**config.mk**
```make
export PLATFORM = ihp-sg13g2
export DESIGN_NAME = uart_rx_core
export DESIGN_NICKNAME = d
export VERILOG_FILES = /design/src/rtl/uart_rx_core.sv
export SDC_FILE = /design/constraint.sdc
export NUM_CORES = 1
export LEC_CHECK = 0
export BUFFER_PORTS_ARGS = -buffer_cell sg13g2_buf_2
export CAP_MARGIN = 40
export CORE_ASPECT_RATIO = 1.25
export CORE_MARGIN = 20
export CORE_UTILIZATION = 50
export DETAILED_ROUTE_END_ITERATION = 16
export PLACE_DENSITY = 0.76
export REMOVE_ABC_BUFFERS = 1
export SETUP_SLACK_MARGIN = 0.15
export SYNTH_ARGS = -nofsm -noshare
export SYNTH_HDL_FRONTEND = slang
export SYNTH_SLANG_ARGS = --single-unit
```
**constraint.sdc**
```tcl
create_clock -name clk -period 1.78 [get_ports clk]
set_input_delay 0.356 -clock clk [delete_from_list [all_inputs] [get_ports clk]]
set_output_delay 0.356 -clock clk [all_outputs]
set_load 0.01 [all_outputs]
```
**src/rtl/uart_rx_core.sv**
```systemverilog
// UART receive engine: synchronised, oversampled, majority-voted frame decoder
// with parity/stop checking, break detection and a ready/valid holding register.
module uart_rx_core #(
  parameter int DATA_BITS   = 8,
  parameter int OVERSAMPLE  = 16,
  parameter int PARITY_EN   = 0,
  parameter int PARITY_ODD  = 0,
  parameter int STOP_BITS   = 1,
  parameter int SYNC_STAGES = 2
) (
  input  logic                 clk,
  input  logic                 rst,
  input  logic                 baud_tick,
  input  logic                 uart_rx,
  output logic                 rx_out_valid,
  input  logic                 rx_out_ready,
  output logic [DATA_BITS-1:0] rx_out_data,
  output logic                 rx_out_parity_err,
  output logic                 rx_out_frame_err,
  output logic                 rx_break,
  output logic                 rx_overrun,
  output logic                 rx_busy
);

  localparam int TCW = $clog2(OVERSAMPLE);
  localparam int BCW = 4;

  localparam logic [TCW-1:0] TC_LAST = TCW'(OVERSAMPLE - 1);
  localparam logic [TCW-1:0] TC_PRE  = TCW'(OVERSAMPLE / 2 - 1);
  localparam logic [TCW-1:0] TC_MID  = TCW'(OVERSAMPLE / 2);
  localparam logic [TCW-1:0] TC_POST = TCW'(OVERSAMPLE / 2 + 1);

  localparam logic [BCW-1:0] LAST_DATA = BCW'(DATA_BITS - 1);
  localparam logic [BCW-1:0] LAST_STOP = BCW'(STOP_BITS - 1);
  localparam logic           ODD       = (PARITY_ODD != 0);
  localparam logic           HAS_PAR   = (PARITY_EN != 0);

  localparam logic [2:0] S_IDLE      = 3'd0;
  localparam logic [2:0] S_START     = 3'd1;
  localparam logic [2:0] S_DATA      = 3'd2;
  localparam logic [2:0] S_PARITY    = 3'd3;
  localparam logic [2:0] S_STOP      = 3'd4;
  localparam logic [2:0] S_WAIT_IDLE = 3'd5;

  logic [SYNC_STAGES-1:0] r_sync;
  logic [2:0]             r_state;
  logic [TCW-1:0]         r_tc;
  logic [BCW-1:0]         r_bcnt;
  logic                   r_s0;
  logic                   r_s1;
  logic [DATA_BITS-1:0]   r_shift;
  logic                   r_perr;
  logic                   r_ferr;
  logic                   r_zero;
  logic                   r_brk;
  logic                   r_done;

  logic                   r_valid;
  logic [DATA_BITS-1:0]   r_data;
  logic                   r_data_perr;
  logic                   r_data_ferr;
  logic                   r_break;
  logic                   r_overrun;

  logic w_line;
  logic w_maj;
  logic w_at_post;
  logic w_at_last;
  logic w_accept;

  // Line idles high, so the synchroniser resets to 1 to avoid a phantom start.
  always_ff @(posedge clk) begin
    if (rst) r_sync <= '1;
    else     r_sync <= {r_sync[SYNC_STAGES-2:0], uart_rx};
  end

  assign w_line    = r_sync[SYNC_STAGES-1];
  assign w_maj     = (r_s0 & r_s1) | (r_s0 & w_line) | (r_s1 & w_line);
  assign w_at_post = (r_tc == TC_POST);
  assign w_at_last = (r_tc == TC_LAST);

  always_ff @(posedge clk) begin
    if (rst) begin
      r_state <= S_IDLE;
      r_tc    <= '0;
      r_bcnt  <= '0;
      r_s0    <= 1'b0;
      r_s1    <= 1'b0;
      r_shift <= '0;
      r_perr  <= 1'b0;
      r_ferr  <= 1'b0;
      r_zero  <= 1'b0;
      r_brk   <= 1'b0;
      r_done  <= 1'b0;
    end else begin
      r_done <= 1'b0;
      if (baud_tick) begin
        case (r_state)
          S_IDLE: begin
            if (!w_line) begin
              r_state <= S_START;
              r_tc    <= '0;
              r_bcnt  <= '0;
              r_perr  <= 1'b0;
              r_ferr  <= 1'b0;
              r_zero  <= 1'b1;
              r_brk   <= 1'b0;
            end
          end
          S_WAIT_IDLE: begin
            if (w_line) r_state <= S_IDLE;
          end
          default: begin
            r_tc <= w_at_last ? '0 : r_tc + TCW'(1);
            if (r_tc == TC_PRE) r_s0 <= w_line;
            if (r_tc == TC_MID) r_s1 <= w_line;
            case (r_state)
              S_START: begin
                if (w_at_post && w_maj) begin
                  r_state <= S_IDLE;
                  r_tc    <= '0;
                end else if (w_at_last) begin
                  r_state <= S_DATA;
                  r_bcnt  <= '0;
                end
              end
              S_DATA: begin
                if (w_at_post) begin
                  r_shift <= {w_maj, r_shift[DATA_BITS-1:1]};
                  r_zero  <= r_zero & ~w_maj;
                end
                if (w_at_last) begin
                  if (r_bcnt == LAST_DATA) begin
                    r_bcnt  <= '0;
                    r_state <= HAS_PAR ? S_PARITY : S_STOP;
                  end else begin
                    r_bcnt <= r_bcnt + BCW'(1);
                  end
                end
              end
              S_PARITY: begin
                if (w_at_post) begin
                  r_perr <= w_maj ^ (^r_shift) ^ ODD;
                  r_zero <= r_zero & ~w_maj;
                end
                if (w_at_last) begin
                  r_state <= S_STOP;
                  r_bcnt  <= '0;
                end
              end
              S_STOP: begin
                // The frame is decided at the vote of the last stop bit, so
                // the end of that bit is never reached in this state.
                if (w_at_post) begin
                  r_ferr <= r_ferr | ~w_maj;
                  if (r_bcnt == '0) r_brk <= r_zero & ~w_maj;
                  if (r_bcnt == LAST_STOP) begin
                    r_done  <= 1'b1;
                    r_tc    <= '0;
                    r_bcnt  <= '0;
                    r_state <= w_line ? S_IDLE : S_WAIT_IDLE;
                  end
                end else if (w_at_last) begin
                  r_bcnt <= r_bcnt + BCW'(1);
                end
              end
              default: begin
                r_state <= S_IDLE;
                r_tc    <= '0;
              end
            endcase
          end
        endcase
      end
    end
  end

  // A frame may load while the old one is leaving in the same cycle.
  assign w_accept = !r_valid || rx_out_ready;

  always_ff @(posedge clk) begin
    if (rst) begin
      r_valid     <= 1'b0;
      r_data      <= '0;
      r_data_perr <= 1'b0;
      r_data_ferr <= 1'b0;
      r_break     <= 1'b0;
      r_overrun   <= 1'b0;
    end else begin
      r_break   <= r_done & r_brk;
      r_overrun <= r_done & ~w_accept;
      if (r_done && w_accept) begin
        r_valid     <= 1'b1;
        r_data      <= r_shift;
        r_data_perr <= r_perr;
        r_data_ferr <= r_ferr;
      end else if (r_valid && rx_out_ready) begin
        r_valid <= 1'b0;
      end
    end
  end

  assign rx_out_valid      = r_valid;
  assign rx_out_data       = r_data;
  assign rx_out_parity_err = r_data_perr;
  assign rx_out_frame_err  = r_data_ferr;
  assign rx_break          = r_break;
  assign rx_overrun        = r_overrun;
  assign rx_busy           = (r_state != S_IDLE);

endmodule

```
## Yosys cells after proc, flatten, opt, wreduce, memory -nomap -nowiden

Cells that the tools add are included.

| storage, ports and cells | value |
|---|---|
| register bits | 41 |
| input bits | 5 |
| output and inout bits | 14 |
| word-level logic and storage cells | 134 |

| cells by class | value |
|---|---|
| $add $sub $neg | 2 |
| equal/unequal tests | 22 |
| muxes and demuxes | 46 |
| bitwise gates (word level) | 17 |
| reduce and logical (&&, ||, !) cells | 29 |

Operators by type and width:

| cell | number |
|---|---|
| 2-to-1 mux 4 bit | 12 |
| 2-to-1 mux 3 bit | 10 |
| != test 4 bit, second input constant | 7 |
| case mux 4 bit (2 select lines) | 2 |
| case mux 4 bit (4 select lines) | 1 |
| AND reduction 5 bit | 3 |
| 2-to-1 mux 1 bit | 14 |
| equality test 4 bit, second input constant | 3 |
| case mux 3 bit (4 select lines) | 1 |
| case mux 4 bit (3 select lines) | 1 |
| nonzero test 2 bit | 6 |
| AND reduction 3 bit | 3 |
| AND reduction 9 bit | 1 |
| adder 4 x 1 -> 4 bit, second input constant | 2 |
| equality test 4 x 3 -> 1 bit, second input constant | 2 |
| case mux 1 bit (2 select lines) | 4 |
| AND reduction 8 bit | 1 |
| XOR reduction 8 bit | 1 |
| NOT 1 bit | 7 |
| bitwise AND 1 bit | 6 |
| equality test 3 x 2 -> 1 bit, second input constant | 2 |
| equality test 3 bit, second input constant | 2 |
| case mux 3 bit (2 select lines) | 1 |
| AND reduction 6 bit | 1 |
| other kinds (17) | 23 |

## Depth between registers and ports, before layout

Gate-level depths: netlist of the first run.

| depth | value |
|---|---|
| depth in word-level cells | 9 |
| mapped depth | 7 |
| gate-level depth less buffers | 5 |

## Least setup slack after synthesis of the first run

OpenSTA, ideal clock, no wires.

| timing path | value |
|---|---|
| kind | input port to flip-flop |
| from | input baud_tick |
| to | register r_shift[4] |
| library setup time | 0.126 ns |
| data arrival time | 0.932 ns |
| data required time | 1.654 ns |
| path slack | 0.722 ns |
| stages | 5 |
| buffers on the path | 0 |
| cell sequence | nor2b_1 nand2_1 nor3_2 nand2_1 a21oi_1 |

| on the way | value |
|---|---|
| cells in the longest elaborated chain, start to end | 1 |

Ends and longest elaborated chain:

| item | RTL line | RTL |
|---|---|---|
| start, declared | 13 | `input logic baud_tick,` |
| AND reduction 4 bit (no source line) | -- |  |
| end signal, assigned | 129 | `r_shift <= {w_maj, r_shift[DATA_BITS-1:1]};` |
| end, declared | 51 | `logic [DATA_BITS-1:0] r_shift;` |

Every way passes these cells.
A chain may end at the register's enable or synchronous reset.

## Final worst setup path of the first run

| timing path | value |
|---|---|
| from | register r_sync[1] |
| to | register r_bcnt[1] |

| on the way | value |
|---|---|
| cells in the longest elaborated chain, start to end | 6 |
| elaborated cells on any way between the ends | 8 |
| those cells by class | eq/ne (2); bitwise (4); reduce/logical (2) |

Ends and longest elaborated chain:

| item | RTL line | RTL |
|---|---|---|
| start, declared | 45 | `logic [SYNC_STAGES-1:0] r_sync;` |
| start signal, assigned | 74 | `else r_sync <= {r_sync[SYNC_STAGES-2:0], uart_rx};` |
| bitwise AND 1 bit | 78 | `assign w_maj = (r_s0 & r_s1) \| (r_s0 & w_line) \| (r_s1 & w_line);` |
| OR 1 bit (2 in series) | 78 |  |
| logical AND 1 bit | 119 | `if (w_at_post && w_maj) begin` |
| != test 3 x 2 -> 1 bit (no source line) | -- |  |
| AND reduction 8 bit (no source line) (*) | -- |  |
| end signal, assigned | 137 | `r_bcnt <= r_bcnt + BCW'(1);` |
| end signal, assigned | 164 | `r_bcnt <= r_bcnt + BCW'(1);` |
| end, declared | 48 | `logic [BCW-1:0] r_bcnt;` |

Every way passes the cells marked *; elsewhere a longest branch is shown, timed or not.

==> flow_summary.toml, run 1 <==
[sta]
layout_min_cycle_time_ns = 1.427
worst_pin_slew_ns = 0.3704
finalSetupViolCount = 0
drv_fanout = 0
max_freq_mhz = 700.8
relSlewSlack_pct = 85.23
maxSlewViolCount = 0
finalHoldViolCount = 0
period_share_pct = 80.16
tns_ns = 0
rsz0062_at_grt = "false"
fin_worst_skew_ns = 0.009212

[setup_path]
required_ns = 1.88
path_class = "reg2reg"
start_kind = "flip-flop"
cp-end-kind = "flip-flop"
crit_fanout = 6
critPathArrivalTime_ns = 1.53

[placed_design]
gp_congestion = 0.4709
port_buffers = 18
post_dp_cell_area_um2 = 4616
hpwl_mm = 5.153

[detailed_routing]
drtIter0Drc = 131
drt_wl_total_mm = 6.758
firstDrtPassIters = 4
num_vias = 1963
drc = 0
ant_nets = 0
viasPerCell = 5.657
wire_per_inst_um = 19.48

[synth]
ys_types = 36
ys_warn_count = 1
syn_area_per_cell_um2 = 15.46
synth-main-ff-cell = "dfrbpq_1"
syn_area_um2 = 4175
synth_seq_cells = 41
synthCells = 270
synth_seq_area_share_pct = 48.11

[floorplanning]
die_x_um = 121.7
tap_cells = 0
die-area_um2 = 17310
initial_core_util_pct = 52.37
pin_count = 19
row_count = 26
core_area_um2 = 7972
die_h_um = 142.2

[layout]
diodes = 0
layout-drive-gt1-share_pct = 10.37
design_area_um2 = 4785
layout.nets = 347
syn_to_final_growth_pct = 14.60
nFillCells = 446
register_area_um2 = 2009
multi_input_area_um2 = 1970

[global_route]
grt_max_degree = 9
grt_overflow = 0
grt_pass1_wl_mm = 11.29
grt_use_total_pct = 5.859
grt_antenna_before_repair = 0
grt_pass1_vias = 1964

[cts]
cts_tree = "done"
postCtsHoldBufs = 0
cts_resized = 0
cts_buffers = 9
clock_sinks = 41
post-cts-setup-buffer-count = 0
clkLatencyLatePin_ns = 0.23
cts_max_path_buffers = 2
clkSlewWorstSetupHoldPaths_ns = 0.04
ctsHtreeMaxLevel = 3
root_buffer = "buf_4"

[pwr]
ir_drop_v = 0.001574
power_density_nw_per_um2 = 361.3
leakagePower_nw = 213.2

[run_status]
outcome = "completed"

[job]
cap_violations = 0

[worst_hold_path]
hold_class = "reg2reg"
## cell usage in the layout (no fill, tap or decap), types with 8 or more instances in the layout
cell type and count:
a21oi_1 32, a221oi_1 9, buf_1 16, buf_2 18, buf_4 9, dfrbpq_1 41
inv_1 18, nand2_1 52, nand4_1 8, nor2_1 17, nor3_1 9, o21ai_1 13
tiehi 41, xnor2_1 8
## per-stage QoR
| stage | util (%) | hold slack (ns) | cells | total power [mW] | worst slack [ns] |
|---|---|---|---|---|---|
| after floorplan | - | 0.2541 | 297 | 1.302 | 0.5682 |
| after global placement | 57.90 | 0.2693 | 331 | 1.328 | 0.3714 |
| after detailed placement | 57.90 | 0.2735 | 331 | 1.328 | 0.3751 |
| after CTS | 60.01 | 0.2913 | 347 | 1.741 | 0.3634 |
| after global routing | 60.01 | 0.2728 | 347 | 1.792 | 0.2176 |
| final | 60.01 | 0.2892 | 347 | 1.729 | 0.3531 |
## cell type report
type / instances / share of cell area [%]
Tie cell: 41 / 6.219
Multi-Input combinational cell: 204 / 41.18
Timing Repair Buffer: 34 / 5.840
Sequential cell: 41 / 41.98
Clock inverter: 7 / 0.7964
Clock buffer: 9 / 2.730
Inverter: 11 / 1.251
## power breakdown
| group | total, mW | switching [mW] | internal [mW] |
|---|---|---|---|
| combinational | 0.0674 | 0.0478 | 0.0195 |
| clock | 0.415 | 0.217 | 0.198 |
| sequential | 1.25 | 0.00247 | 1.24 |
| total | 1.73 | 0.267 | 1.46 |
## critical path, stage by stage, from the launching register on
cell,delay [ns]
dfrbpq_1,0.21
buf_1,0.15
nor2b_1,0.11
a221oi_1,0.34
buf_1,0.20
o21ai_1,0.09
a221oi_1,0.11
o21ai_1,0.09
## worst paths after layout
path                            startpoint         to  slack, ns  cells past startpoint
worst max-delay path             r_sync[1]  r_bcnt[1]       0.35                      7
worst min-delay path                 r_brk   rx_break       0.29                      2
worst max register to register   r_sync[1]  r_bcnt[1]       0.35                      7
worst min register to register       r_brk   rx_break       0.29                      2
## routing by layer
metal	GRT usage [%]	vias up	routed length [um]
Metal3	8.805	47	2780
Metal1	-	1074	-
Metal5	0	-	0
Metal2	15.26	842	3665
Metal4	0.1100	0	312
## flip-flops by register name, indices dropped and copies added, names as in the netlist, 2 cells and up
register / flops
rx_out_data: 8
r_sync: 2
r_bcnt: 4
r_tc: 4
r_state: 3
r_shift: 8
## synthesized netlist by cell type, types with 4 or more instances
master	n	area [um^2]
dfrbpq_1	41	2009
buf_2	6	54.43
nor2b_1	4	36.29
or2_1	5	45.36
nand2_1	52	377.4
nor3_1	9	81.65
nand3_1	5	45.36
nor2_1	17	123.4
o21ai_1	13	117.9
inv_1	11	59.88
a21oi_1	32	290.3
buf_1	5	36.29
a21o_1	4	50.80
a221oi_1	9	130.6
nand2b_1	6	54.43
xnor2_1	8	116.1
nand4_1	8	87.09
and2_1	7	63.50
## logic make-up (layout without fill, tap and decap cells)
group           Yosys count  in the layout  share of synthesized area, %
compound gates           63             63                         15.60
xor+xnor                  9              9                         3.129
buf+inv                  24             61                         4.520
flops                    41             41                         48.11
mux                       2              2                        0.8692
other cells               1             41                        0.1738
simple gates            130            130                         27.60
Power figures use the tool's default switching activity.
==> run 2: changes to the inputs <==
--- a/config.mk
+++ b/config.mk
@@ -5,13 +5,14 @@
 export SDC_FILE = /design/constraint.sdc
 export NUM_CORES = 1
 export LEC_CHECK = 0
+export ABC_AREA = 1
 export BUFFER_PORTS_ARGS = -buffer_cell sg13g2_buf_2
 export CAP_MARGIN = 40
 export CORE_ASPECT_RATIO = 1.25
 export CORE_MARGIN = 20
 export CORE_UTILIZATION = 50
 export DETAILED_ROUTE_END_ITERATION = 16
-export PLACE_DENSITY = 0.76
+export PLACE_DENSITY = 0.79
 export REMOVE_ABC_BUFFERS = 1
 export SETUP_SLACK_MARGIN = 0.15
 export SYNTH_ARGS = -nofsm -noshare
==> constraint.sdc (replaced) <==
create_clock -name clk -period 1.25 [get_ports clk]
set_input_delay 0.25 -clock clk [delete_from_list [all_inputs] [get_ports clk]]
set_output_delay 0.25 -clock clk [all_outputs]
set_load 0.01 [all_outputs]
==> flow_summary.toml, run 2 <==
[run_status]
outcome = "completed"

[synth]
syn_area_per_cell_um2 = 14.33
syn_area_um2 = 4099
synthCells = 286
synthMostInstantiatedCell = "dfrbpq_1"
yosysTopAreaCellShare_pct = 49.00
synth_seq_cells = 41
synthTopCellsByCount = "dfrbpq_1, nand2_1, a21oi_1"
ys_warn_count = 1
synth_seq_area_share_pct = 49.00
synth-main-ff-cell = "dfrbpq_1"
ys_types = 25
yosys-top-cells-area = "dfrbpq_1, a21oi_1, nand2_1, nor2_1, o21ai_1"
yosysTopAreaCell = "dfrbpq_1"

[pwr]
ir_drop_v = 0.006343
leakagePower_nw = 199.5
power_density_nw_per_um2 = 682.3
design_power_total_mw = 3.487

[floorplanning]
initial_core_util_pct = 51.72
die_x_um = 121.0
row_count = 26
die_h_um = 141.2
pin_count = 19
die-area_um2 = 17090
core_area_um2 = 7925
tap_cells = 0

[placed_design]
gp_congestion = 0.4618
post_dp_cell_area_um2 = 4645
dp_slack_ns = 0.07184
dp.cells = 361
hpwl_mm = 4.975
port_buffers = 18

[detailed_routing]
drt_wl_total_mm = 6.948
drtIter0Drc = 132
drc = 0
firstDrtPassIters = 4
ant_nets = 0
num_vias = 2069
wire_per_inst_um = 17.41
viasPerCell = 5.185

[setup_path]
cp-end-kind = "flip-flop"
cp_slowest_stage_delay_ns = 0.24
r2r-start = "r_state[1]"
crit_chain = "nor2_2, nand2_2, nand3_1, nor3_2, buf_2, o21ai_1, a21oi_1"
start_kind = "flip-flop"
required_ns = 1.35
crit_slowest_cell = "dfrbpq_2"
crit_fanout = 7
path_class = "reg2reg"
startpoint = "r_state[1]"
critPathArrivalTime_ns = 1.20

[layout]
layout_common_cells = "buf_1, tiehi, inv_1"
design_area_um2 = 5111
register_area_um2 = 2027
diodes = 0
finish.utilization_pct = 64.49
syn_to_final_growth_pct = 24.70
nFillCells = 413
layout.nets = 399
multi_input_area_um2 = 1849
layout-drive-gt1-share_pct = 21.30
fin_cells = 399

[sta]
worst_slack_ns = 0.1485
period_share_pct = 88.12
layout_min_cycle_time_ns = 1.102
worst_pin_slew_ns = 0.2082
finalHoldViolCount = 0
max_freq_mhz = 907.8
finalSetupViolCount = 0
fin_worst_skew_ns = 0.01059
relSlewSlack_pct = 91.70
drv_fanout = 0
maxSlewViolCount = 0
tns_ns = 0
holdWs_ns = 0.1544
rsz0062_at_grt = "true"

[cts]
cts_buffers = 9
clkLatencyLatePin_ns = 0.23
root_buffer = "buf_4"
clock_sinks = 41
postCtsHoldBufs = 0
clkSlewWorstSetupHoldPaths_ns = 0.04
cts_tree = "done"
ctsHtreeMaxLevel = 3
cts_max_path_buffers = 2

[worst_hold_path]
holdCritStartpoint = "rst"
hold_class = "in2reg"

[job]
cap_violations = 0

[global_route]
grt_overflow = 0
grt_pass1_wl_mm = 10.33
grt_max_degree = 9
grt_pass1_vias = 1823
grt_use_total_pct = 5.404
grt_antenna_before_repair = 0
[run 2: area by class of cell]
class                           instances  share of cell area [%]
Clock buffer                            9                   2.556
Clock inverter                          7                  0.7455
Inverter                               39                   4.686
Multi-Input combinational cell        197                   36.17
Sequential cell                        41                   39.65
Tie cell                               41                   5.822
Timing Repair Buffer                   65                   10.37
[run 2: repair_timing]
| item | in CTS | in global routing |
|---|---|---|
| gates resized for setup | 8 | 34 |
| endpoints found under the setup margin | 19 | 23 |
| gates cloned | 0 | 0 |
| hold endpoints to repair | 0 | 0 |
| setup buffers | 6 | 16 |
| pin swaps | 4 | 14 |
[run 2: kinds of logic (layout without fill, tap and decap cells)]
| family | count (synthesis) | in the layout | synth area share (%) |
|---|---|---|---|
| AOI/OAI and AO/OA | 63 | 63 | 14.12 |
| xor gates and xnor gates | 9 | 9 | 3.187 |
| buffers and inverters | 47 | 120 | 7.835 |
| DFF | 41 | 41 | 49.00 |
| other | 1 | 41 | 0.1771 |
| and+or+nand+nor | 125 | 125 | 25.68 |
[run 2: where the power goes]
group	total, mW	switching (mW)	internal (mW)
combinational	0.873	0.524	0.349
clock	0.593	0.312	0.281
sequential	2.02	0.0751	1.95
total	3.49	0.911	2.58
[run 2: critical path: cells and delay by family (launching register included)]
family	cells	cell delay (ns)
buf+inv	1	0.14
compound gates	2	0.14
flops	1	0.24
simple gates	4	0.44
[run 2: path summary, 6_finish.rpt]
check	end	slack (ns)	cells past startpoint
setup / recovery	r_shift[7]	0.15	7
hold / removal	rx_out_valid	0.15	2
setup reg to reg	r_shift[7]	0.15	7
hold reg to reg	r_sync[1]	0.27	1
[run 2: per-layer routing]
layer,share of wire (%),routed length (um),up-vias,GRT usage (%)
Metal5,0,0,-,0
Metal4,5.5,384,0,0
Metal3,35,2445,69,7.213
Metal2,59,4119,868,15.38
Metal1,-,-,1132,-
